--- config.mk ---
export PLATFORM = asap7
export DESIGN_NAME = seven_seg_scan_decoder
export DESIGN_NICKNAME = d
export VERILOG_FILES = /design/src/rtl/seven_seg_scan_decoder.sv
export SDC_FILE = /design/constraint.sdc
export NUM_CORES = 1
export LEC_CHECK = 0
export ABC_AREA = 1
export BUFFER_PORTS_ARGS = -buffer_cell BUFx2_ASAP7_75t_R
export CAP_MARGIN = 20
export CORE_MARGIN = 1
export CORE_UTILIZATION = 55
export CORNER = BC
export CTS_CLUSTER_SIZE = 28
export DETAILED_ROUTE_END_ITERATION = 6
export GPL_TIMING_DRIVEN = 0
export MAX_ROUTING_LAYER = M5
export PLACE_DENSITY_LB_ADDON = 0.08
export SETUP_SLACK_MARGIN = 5.0
export SLEW_MARGIN = 15
export SYNTH_ARGS = -nofsm -noshare
export SYNTH_HDL_FRONTEND = slang
export SYNTH_SLANG_ARGS = --single-unit
--- constraint.sdc ---
# times in ps, capacitances in fF
create_clock -name clk -period 540 [get_ports clk]
set_clock_uncertainty 10 [all_clocks]
set_input_delay 81 -clock clk [delete_from_list [all_inputs] [get_ports clk]]
set_output_delay 81 -clock clk [all_outputs]
set_load 0.5 [all_outputs]
--- src/rtl/seven_seg_scan_decoder.sv ---
// seven_seg_scan_decoder
//   Receive side of a multiplexed 7-segment scan. Each stable dwell of
//   {an_in, seg_in} is sampled once, after it has been steady for
//   SETTLE_CYCLES cycles. The segment pattern is decoded back to a hex nibble,
//   and the nibbles are assembled into a 32-bit word. A frame completes once
//   all eight digits have been seen. A clean frame updates `number` and pulses
//   `valid`; a frame containing a bad sample pulses `err` instead.
module seven_seg_scan_decoder #(
  parameter int unsigned SETTLE_CYCLES = 4
) (
  input  logic        clk,
  input  logic        rst,
  input  logic        clr,
  input  logic [7:0]  an_in,
  input  logic [6:0]  seg_in,
  output logic [31:0] number,
  output logic        valid,
  output logic        err
);

  localparam int unsigned CW = (SETTLE_CYCLES < 1) ? 1 : $clog2(SETTLE_CYCLES + 1);
  localparam logic [CW-1:0] SETTLE_C = CW'(SETTLE_CYCLES);
  localparam logic [CW-1:0] ONE_C    = CW'(1);

  // Previous-cycle inputs and dwell tracking
  logic [7:0]    an_q;
  logic [6:0]    seg_q;
  logic [CW-1:0] cnt_q, cnt_d;
  logic          same;
  logic          sample;

  // Frame assembly state
  logic [7:0]    seen_q, seen_d;
  logic [31:0]   shadow_q, shadow_d;
  logic          bad_q, bad_d;

  // Outputs
  logic [31:0]   number_q, number_d;
  logic          valid_q, valid_d;
  logic          err_q, err_d;

  // Anode decode
  logic [7:0]    an_act;
  logic          an_none;
  logic          an_multi;
  logic [2:0]    dig_idx;

  // Segment decode
  logic [4:0]    dec;

  // Maps an active-low {g,f,e,d,c,b,a} pattern to {ok, nibble}.
  function automatic logic [4:0] decode_seg(input logic [6:0] seg_n);
    logic [6:0] s;
    s = ~seg_n;
    case (s)
      7'h3F:   decode_seg = {1'b1, 4'h0};
      7'h06:   decode_seg = {1'b1, 4'h1};
      7'h5B:   decode_seg = {1'b1, 4'h2};
      7'h4F:   decode_seg = {1'b1, 4'h3};
      7'h66:   decode_seg = {1'b1, 4'h4};
      7'h6D:   decode_seg = {1'b1, 4'h5};
      7'h7D:   decode_seg = {1'b1, 4'h6};
      7'h07:   decode_seg = {1'b1, 4'h7};
      7'h7F:   decode_seg = {1'b1, 4'h8};
      7'h6F:   decode_seg = {1'b1, 4'h9};
      7'h77:   decode_seg = {1'b1, 4'hA};
      7'h7C:   decode_seg = {1'b1, 4'hB};
      7'h39:   decode_seg = {1'b1, 4'hC};
      7'h5E:   decode_seg = {1'b1, 4'hD};
      7'h79:   decode_seg = {1'b1, 4'hE};
      7'h71:   decode_seg = {1'b1, 4'hF};
      default: decode_seg = 5'b0_0000;
    endcase
  endfunction

  // Dwell counter: counts the closed cycles of the current dwell and asserts
  // `sample` exactly on the edge that closes the SETTLE_CYCLES-th cycle.
  always_comb begin
    cnt_d  = cnt_q;
    sample = 1'b0;
    same   = (an_in == an_q) && (seg_in == seg_q);
    if (!same) begin
      cnt_d  = ONE_C;
      sample = (SETTLE_C == ONE_C);
    end else if (cnt_q != SETTLE_C) begin
      cnt_d  = cnt_q + ONE_C;
      sample = (cnt_d == SETTLE_C);
    end
  end

  // Anode classification: blank, exactly one digit (with its index), or several.
  always_comb begin
    an_act   = ~an_in;
    an_none  = (an_act == '0);
    an_multi = ((an_act & (an_act - 8'd1)) != '0);
    dig_idx  = '0;
    for (int unsigned i = 0; i < 8; i++) begin
      if (an_act[i]) dig_idx = 3'(i);
    end
    dec = decode_seg(seg_in);
  end

  // Frame assembly and completion; completion is judged on the next-state
  // seen/bad so the last digit's own sample counts. clr overrides everything.
  always_comb begin
    seen_d   = seen_q;
    shadow_d = shadow_q;
    bad_d    = bad_q;
    number_d = number_q;
    valid_d  = 1'b0;
    err_d    = 1'b0;
    if (clr) begin
      seen_d = '0;
      bad_d  = 1'b0;
    end else if (sample && !an_none) begin
      if (an_multi) begin
        bad_d = 1'b1;
      end else begin
        seen_d[dig_idx] = 1'b1;
        if (dec[4]) shadow_d[4*dig_idx +: 4] = dec[3:0];
        else        bad_d = 1'b1;
      end
      if (seen_d == 8'hFF) begin
        if (bad_d) begin
          err_d = 1'b1;
        end else begin
          number_d = shadow_d;
          valid_d  = 1'b1;
        end
        seen_d = '0;
        bad_d  = 1'b0;
      end
    end
  end

  // State registers with asynchronous reset.
  always_ff @(posedge clk or posedge rst) begin
    if (rst) begin
      an_q     <= 8'hFF;
      seg_q    <= 7'h7F;
      cnt_q    <= '0;
      seen_q   <= '0;
      shadow_q <= '0;
      bad_q    <= 1'b0;
      number_q <= '0;
      valid_q  <= 1'b0;
      err_q    <= 1'b0;
    end else begin
      an_q     <= an_in;
      seg_q    <= seg_in;
      cnt_q    <= cnt_d;
      seen_q   <= seen_d;
      shadow_q <= shadow_d;
      bad_q    <= bad_d;
      number_q <= number_d;
      valid_q  <= valid_d;
      err_q    <= err_d;
    end
  end

  assign number = number_q;
  assign valid  = valid_q;
  assign err    = err_q;

endmodule

==> results of run 1 <==
state kept, by name, indices dropped and copies added (netlist names):
signal / count
number: 32
seg_q: 7
err: 1
bad_q: 1
shadow_q: 32
an_q: 8
cnt_q: 3
valid: 1
seen_q: 8
routing by layer:
metal | GRT usage, % | routed length, um
M2 | 20.5 | 665
M3 | 20.2 | 954
M4 | 1.61 | 102
M5 | 2.46 | 42
M6 | - | 0
M7 | - | 0
worst reg2reg max path: stages, from the launching register on:
cell and delay, ps:
DFFASRHQNx1 43, XOR2x2 28, AND4x1 25, NAND2x1 8, NOR2x1 21, NAND2x2 24
NOR2x2 21, BUFx3 28, BUFx2 29, AO21x1 19
worst max path at each step:
stage | startpoint | end | depth (start not counted)
finish | an_in[3] | number[27] | 14
global route | an_in[3] | number[27] | 14
CTS | an_in[3] | number[23] | 14
floorplan | rst | an_q[0] | 1
global placement | rst | an_q[3] | 2
detailed placement | an_in[3] | number[23] | 14
final cells by class:
class                   instances  share of cell area [%]
multi-input cells             486                    50.3
flip-flops and latches         93                    30.8
inverters                     109                    4.26
tie cells                      93                    3.56
repair buffers                 52                    3.53
plain buffers                  30                    3.40
well taps                     100                    2.55
clock buffers                  13                    1.43
clock inverters                 2                   0.153
placed cells by master (no fill, tap or decap), drive strengths merged, types with 3 or more instances in the layout:
master and n:
NAND2 140, INV 111, NOR2 108, BUF 95, DFFASRHQN 93, TIEHI 93
OAI21 67, NAND3 52, AO21 44, AOI21 19, AND3 16, XOR2 15
AND2 12, NOR3 6, AND4 3
power groups by stage:
stage / logic [uW] / clock network [uW] / registers (uW)
2_1_floorplan: 51.0 / 0 / 188
3_3_place_gp: 60.9 / 0 / 188
3_5_place_dp: 62.6 / 0 / 187
4_1_cts: 62.6 / 170 / 181
5_1_grt: 65.8 / 176 / 181
6_report: 62.7 / 166 / 181
per-stage QoR:
step / hold slack, ps / total power [uW]
2_1_floorplan: 34.3 / 239
3_3_place_gp: 35.2 / 249
3_5_place_dp: 36.2 / 249
4_1_cts: 17.3 / 413
5_1_grt: 16.3 / 423
6_report: 19.2 / 410
cell families after synthesis:
logic type	after synthesis
buffers and inverters	139
DFF	93
other	1
and+or+nand+nor	338
xor gates and xnor gates	15
AOI/OAI and AO/OA	133
==> flow_results.xml, run 1 <==
<?xml version="1.0" encoding="UTF-8"?>
<metrics>
  <group name="critical_path">
    <metric name="cells_along_the_critical_path" unit="">BUFx2, BUFx6f, NAND2x2, NOR2x2, OAI21x1, NOR2x2, NAND2x1, OAI21x1, NAND2x1, NOR2x1, NAND2x1, BUFx3, OAI21x1, NAND2x2</metric>
    <metric name="crit_type" unit="">primary input to flop</metric>
    <metric name="logic_depth_of_the_worst_register_to_register_path" unit="">9</metric>
    <metric name="crit_path_start_kind" unit="">primary input</metric>
    <metric name="critPathMaxStageDelay" unit="ps">30</metric>
    <metric name="critPathRequiredTime" unit="ps">564</metric>
    <metric name="reg2reg_slack" unit="ps">270</metric>
    <metric name="critical_path.max_fanout" unit="">10</metric>
    <metric name="setup.worst_path.end_class" unit="">flop</metric>
    <metric name="worstReg2RegEnd" unit="">shadow_q[6]</metric>
    <metric name="r2r-start" unit="">seg_q[1]</metric>
    <metric name="worst_path_max_delay_cell" unit="">BUFx3</metric>
    <metric name="worst_ep_arrival_time" unit="ps">331</metric>
    <metric name="worst_path_dominant_cell_family" unit="">simple AND/OR/NAND/NOR gates</metric>
    <metric name="timing.critical_path.buf_inv" unit="">3</metric>
  </group>
  <group name="finish">
    <metric name="antenna_cells_inserted" unit="">0</metric>
    <metric name="design.final.nets" unit="">892</metric>
    <metric name="areaGrowthSynthToFinish" unit="%">12.6</metric>
    <metric name="finish.instance_area" unit="um2">114</metric>
    <metric name="multiInputGateArea" unit="um2">57.5</metric>
    <metric name="final_core_utilization" unit="%">62.5</metric>
    <metric name="fillCellCount" unit="">1005</metric>
    <metric name="drive_gt1_share" unit="%">24.4</metric>
    <metric name="final_cell_count_no_fill" unit="">978</metric>
    <metric name="area_of_all_sequential_standard_cells" unit="um2">35.3</metric>
  </group>
  <group name="job">
    <metric name="max_cap_viol_count" unit="">0</metric>
  </group>
  <group name="yosys">
    <metric name="post_synth_and_or_nand_nor_area_fraction" unit="%">40.2</metric>
    <metric name="synth_xor_area_share" unit="%">2.37</metric>
    <metric name="synth-async-reset-ratio" unit="%">100</metric>
    <metric name="synthDominantAreaCellType" unit="">DFFASRHQNx1</metric>
    <metric name="post-synth-top-count-cell" unit="">INVx1</metric>
    <metric name="synth.cells.most_frequent" unit="">104 x INVx1, 103 x NAND2x1, 93 x DFFASRHQNx1, 93 x NOR2x1, 67 x OAI21x1</metric>
    <metric name="ys_seq_area_share" unit="%">34.7</metric>
    <metric name="post_synth_fa_ha_maj_area_fraction" unit="%">0</metric>
    <metric name="ys_warn_count" unit="">1</metric>
    <metric name="netlist_top_cells_area" unit="">DFFASRHQNx1 35%, NAND2x1 8.9%, NAND3x2 8.0%</metric>
    <metric name="synth_cell_type_count" unit="">28</metric>
    <metric name="ys_seq_elements" unit="">93</metric>
    <metric name="yosys_most_used_dff" unit="">DFFASRHQNx1</metric>
    <metric name="synthCells" unit="">719</metric>
    <metric name="fraction_of_the_mapped_netlist_area_in_compound_gates" unit="%">14.1</metric>
    <metric name="avgSynthCellArea" unit="um2">0.141</metric>
    <metric name="synthesis.area" unit="um2">102</metric>
    <metric name="synth_comb_area_leader" unit="">simple AND/OR/NAND/NOR gates</metric>
    <metric name="synth_largest_type_area_fraction" unit="%">34.7</metric>
  </group>
  <group name="sta">
    <metric name="tns" unit="ps">0</metric>
    <metric name="rsz0062_at_grt" unit="">no</metric>
    <metric name="setup_viol" unit="">0</metric>
    <metric name="slew-limit-headroom" unit="%">62.8</metric>
    <metric name="final-hold-violation-count" unit="">0</metric>
    <metric name="fin_ws" unit="ps">234</metric>
    <metric name="layout_worst_path_cycle_share" unit="%">56.7</metric>
    <metric name="f_max" unit="MHz">3260</metric>
    <metric name="final_max_slew_violation_count" unit="">0</metric>
    <metric name="measured_slew_at_the_worst_slew_check_pin" unit="ps">119</metric>
    <metric name="final_period_minus_worst_setup_slack" unit="ps">306</metric>
  </group>
  <group name="floorplan">
    <metric name="design.core.area" unit="um2">183</metric>
    <metric name="die_height" unit="um">15.6</metric>
    <metric name="pin_count" unit="">52</metric>
    <metric name="dieWidth" unit="um">15.6</metric>
    <metric name="placement_rows" unit="">50</metric>
    <metric name="initial_utilization" unit="%">55.5</metric>
    <metric name="dieArea" unit="um2">243</metric>
  </group>
  <group name="placement">
    <metric name="placed_cell_area" unit="um2">113</metric>
    <metric name="placedCellCount" unit="">963</metric>
    <metric name="place.gp.congestion" unit="">0.605</metric>
    <metric name="io_buffers" unit="">51</metric>
    <metric name="place_hpwl" unit="um">1380</metric>
    <metric name="dpl_worst_slack" unit="ps">188</metric>
  </group>
  <group name="routing">
    <metric name="dr_total_vias" unit="">6160</metric>
    <metric name="drt.antenna.violating_nets" unit="">0</metric>
    <metric name="drtIter0Drc" unit="">165</metric>
    <metric name="routed_wl" unit="um">1770</metric>
    <metric name="firstDrtPassIters" unit="">3</metric>
    <metric name="vias_per_cell" unit="">6.30</metric>
    <metric name="wl_per_cell" unit="um">1.80</metric>
    <metric name="drc_errors" unit="">0</metric>
  </group>
  <group name="clocking">
    <metric name="cts_hold_fix_bufs" unit="">0</metric>
    <metric name="cts_tree" unit="">built</metric>
    <metric name="clock_path_buffers" unit="">2</metric>
    <metric name="numCtsBuffers" unit="">9</metric>
    <metric name="insertion_delay" unit="ps">49</metric>
    <metric name="cts.htree.levels" unit="">3</metric>
    <metric name="clk_root_buffer_cell" unit="">BUFx4</metric>
    <metric name="clk_pin_slew_worst_paths" unit="ps">20</metric>
    <metric name="cts_repair_resize_count" unit="">0</metric>
    <metric name="cts.repair_timing.setup_buffer_count" unit="">0</metric>
    <metric name="cts.sink_count" unit="">93</metric>
  </group>
  <group name="pwr">
    <metric name="pwr-share-clk" unit="%">40.6</metric>
    <metric name="leakage_power_figure" unit="uW">0.0655</metric>
    <metric name="switchingPower" unit="uW">133</metric>
    <metric name="powerDensity" unit="nW/um2">3580</metric>
    <metric name="worst_ir_drop_vdd" unit="mV">1.71</metric>
    <metric name="cell_internal_pwr" unit="uW">277</metric>
    <metric name="power_frac_seq" unit="%">44.1</metric>
    <metric name="combinational_power_share" unit="%">15.3</metric>
    <metric name="switching_share" unit="%">32.4</metric>
  </group>
  <group name="global_route">
    <metric name="grt_pass1_vias" unit="">6084</metric>
    <metric name="grt_first_pass_wirelength" unit="um">2910</metric>
    <metric name="global_route.overflow_total" unit="">0</metric>
    <metric name="gr-usage-all-layers" unit="%">12.0</metric>
    <metric name="largest_net_degree_at_the_start_of_global_routing" unit="">53</metric>
  </group>
  <group name="hold_path">
    <metric name="timing.hold.worst.class" unit="">primary input to flop</metric>
    <metric name="worst_hold_path.num_cells" unit="">1</metric>
    <metric name="timing.hold.worst.start" unit="">seg_in[6]</metric>
    <metric name="holdPathEnd" unit="">seg_q[6]</metric>
  </group>
  <group name="status">
    <metric name="status" unit="">finished clean</metric>
  </group>
</metrics>
(Power assumes the default switching activity.)
==> inputs of run 2 (changes only) <==
Clock period 540 ps to 270 ps, I/O delays scaled along.
==> flow_results.xml, run 2 (synthesis results as in run 1) <==
<?xml version="1.0" encoding="UTF-8"?>
<metrics>
  <group name="routing">
    <metric name="dr_total_vias" unit="">6317</metric>
    <metric name="firstDrtPassIters" unit="">4</metric>
    <metric name="route.m4.wl" unit="um">93</metric>
    <metric name="routed-wl-m3" unit="um">999</metric>
    <metric name="topRoutingLayerUsed" unit="">M5</metric>
    <metric name="drc_errors" unit="">0</metric>
    <metric name="routed_wl" unit="um">1790</metric>
    <metric name="vias_per_cell" unit="">6.21</metric>
    <metric name="drt.antenna.violating_nets" unit="">0</metric>
    <metric name="wl_per_cell" unit="um">1.76</metric>
    <metric name="wl_m2" unit="um">669</metric>
    <metric name="drtIter0Drc" unit="">121</metric>
  </group>
  <group name="finish">
    <metric name="leading_cell_type_in_the_layout_fill_and_taps_excluded" unit="">INVx1</metric>
    <metric name="fillCellCount" unit="">976</metric>
    <metric name="drive_gt1_share" unit="%">27.7</metric>
    <metric name="area_of_all_sequential_standard_cells" unit="um2">35.3</metric>
    <metric name="final_cell_count_no_fill" unit="">1017</metric>
    <metric name="antenna_cells_inserted" unit="">0</metric>
    <metric name="layout_common_cells" unit="">103 x INVx1, 102 x NAND2x1, 93 x NOR2x1, 93 x DFFASRHQNx1, 93 x TIEHIx1</metric>
    <metric name="design.final.nets" unit="">931</metric>
    <metric name="multiInputGateArea" unit="um2">57.6</metric>
    <metric name="areaGrowthSynthToFinish" unit="%">16.0</metric>
  </group>
  <group name="pwr">
    <metric name="cell_internal_pwr" unit="uW">570</metric>
    <metric name="worst_ir_drop_vdd" unit="mV">3.90</metric>
    <metric name="switchingPower" unit="uW">261</metric>
    <metric name="pwr-share-clk" unit="%">39.5</metric>
    <metric name="switching_share" unit="%">31.4</metric>
    <metric name="power_frac_seq" unit="%">43.6</metric>
    <metric name="powerDensity" unit="nW/um2">7050</metric>
    <metric name="leakage_power_figure" unit="uW">0.0687</metric>
    <metric name="combinational_power_share" unit="%">16.9</metric>
  </group>
  <group name="sta">
    <metric name="slew-limit-headroom" unit="%">72.2</metric>
    <metric name="final_period_minus_worst_setup_slack" unit="ps">259</metric>
    <metric name="rsz0062_at_grt" unit="">yes</metric>
    <metric name="final-hold-violation-count" unit="">0</metric>
    <metric name="final_max_slew_violation_count" unit="">0</metric>
    <metric name="hold_slack" unit="ps">2.33</metric>
    <metric name="fin_ws" unit="ps">10.6</metric>
    <metric name="f_max" unit="MHz">3860</metric>
    <metric name="setup_viol" unit="">0</metric>
    <metric name="layout_worst_path_cycle_share" unit="%">96.1</metric>
    <metric name="measured_slew_at_the_worst_slew_check_pin" unit="ps">88.8</metric>
  </group>
  <group name="global_route">
    <metric name="largest_net_degree_at_the_start_of_global_routing" unit="">44</metric>
    <metric name="global_route.overflow_total" unit="">0</metric>
    <metric name="grt_first_pass_wirelength" unit="um">2990</metric>
    <metric name="gr-usage-all-layers" unit="%">12.3</metric>
    <metric name="grt_pass1_vias" unit="">6139</metric>
  </group>
  <group name="floorplan">
    <metric name="die_height" unit="um">15.6</metric>
    <metric name="initial_utilization" unit="%">55.5</metric>
    <metric name="design.core.area" unit="um2">183</metric>
    <metric name="pin_count" unit="">52</metric>
    <metric name="dieWidth" unit="um">15.6</metric>
    <metric name="placement_rows" unit="">50</metric>
    <metric name="dieArea" unit="um2">243</metric>
  </group>
  <group name="clocking">
    <metric name="cts.htree.levels" unit="">3</metric>
    <metric name="numCtsBuffers" unit="">9</metric>
    <metric name="insertion_delay" unit="ps">49</metric>
    <metric name="clk_root_buffer_cell" unit="">BUFx4</metric>
    <metric name="cts.sink_count" unit="">93</metric>
    <metric name="clock_path_buffers" unit="">2</metric>
    <metric name="cts_tree" unit="">built</metric>
    <metric name="clk_pin_slew_worst_paths" unit="ps">20</metric>
  </group>
  <group name="job">
    <metric name="max_cap_viol_count" unit="">0</metric>
  </group>
  <group name="placement">
    <metric name="place_hpwl" unit="um">1410</metric>
    <metric name="io_buffers" unit="">51</metric>
    <metric name="place.gp.congestion" unit="">0.603</metric>
    <metric name="placedCellCount" unit="">964</metric>
    <metric name="dpl_worst_slack" unit="ps">-41.8</metric>
  </group>
  <group name="critical_path">
    <metric name="worst_ep_arrival_time" unit="ps">285</metric>
    <metric name="critical_path.max_fanout" unit="">10</metric>
    <metric name="crit_type" unit="">flop to flop</metric>
    <metric name="critPathRequiredTime" unit="ps">296</metric>
    <metric name="crit_path_start_kind" unit="">flop</metric>
    <metric name="setup.worst_path.end_class" unit="">flop</metric>
  </group>
  <group name="hold_path">
    <metric name="timing.hold.worst.class" unit="">primary input to flop</metric>
  </group>
  <group name="status">
    <metric name="status" unit="">finished clean</metric>
  </group>
</metrics>
run 2: power by group through the flow:
stage	registers, uW	clock network (uW)	logic (uW)
3_3_place_gp	375	0	122
3_5_place_dp	373	0	127
5_1_grt	362	349	147
6_report	362	328	140
4_1_cts	362	334	135
2_1_floorplan	374	0	102
run 2: worst paths after layout:
path                             from            to  slack (ps)  cells after the start
max in group asynchronous         rst  shadow_q[31]         151                      6
min reg2reg                number[16]    number[16]          36                      3
min                          an_in[2]       an_q[2]           2                      2
min in group asynchronous         rst      cnt_q[0]          12                      4
max reg2reg                   an_q[1]   shadow_q[6]          11                      9
max                           an_q[1]   shadow_q[6]          11                      9
run 2: worst max-delay path, cell delays in order (launching register included):
cell and delay (ps):
DFFASRHQNx1 43, XOR2x2 28, AND4x1 25, NAND2x1 8, NOR2x1 20, NAND2x2 20
NOR2x2 20, BUFx4f 24, BUFx3 22, AO21x1 17
run 2: area by class of cell:
type / instances / area share, %
timing repair buffer: 91 / 6.16
tap: 100 / 2.47
clock buffer: 15 / 1.51
tie: 93 / 3.45
multi-input combinational: 486 / 48.9
sequential: 93 / 29.9
inverter: 109 / 4.13
buffer: 30 / 3.49
run 2: per-layer routing:
metal / vias up / GRT usage, %
M3: 223 / 21.2
M6: 0 / -
M1: 2502 / -
M5: 0 / 2.08
M2: 3558 / 20.8
M7: - / -
M4: 34 / 1.42
run 2: repair_timing:
action	4_1_cts	5_1_grt
hold buffers	27	2
setup endpoints to repair	10	38
pin swaps	1	1
gates resized for setup	1	8
setup buffers	0	9
hold endpoints to repair	35	3
run 2: stage by stage:
stage / setup TNS, ps / power [uW] / instance area, um2 / utilization, %
after floorplan: 0 / 476 / 106 / -
after global placement: -2241 / 496 / 112 / 61.3
after detailed placement: -2415 / 500 / 113 / 61.7
after CTS: 0 / 831 / 117 / 63.7
after global routing: 0 / 857 / 118 / 64.4
final: 0 / 830 / 118 / 64.4
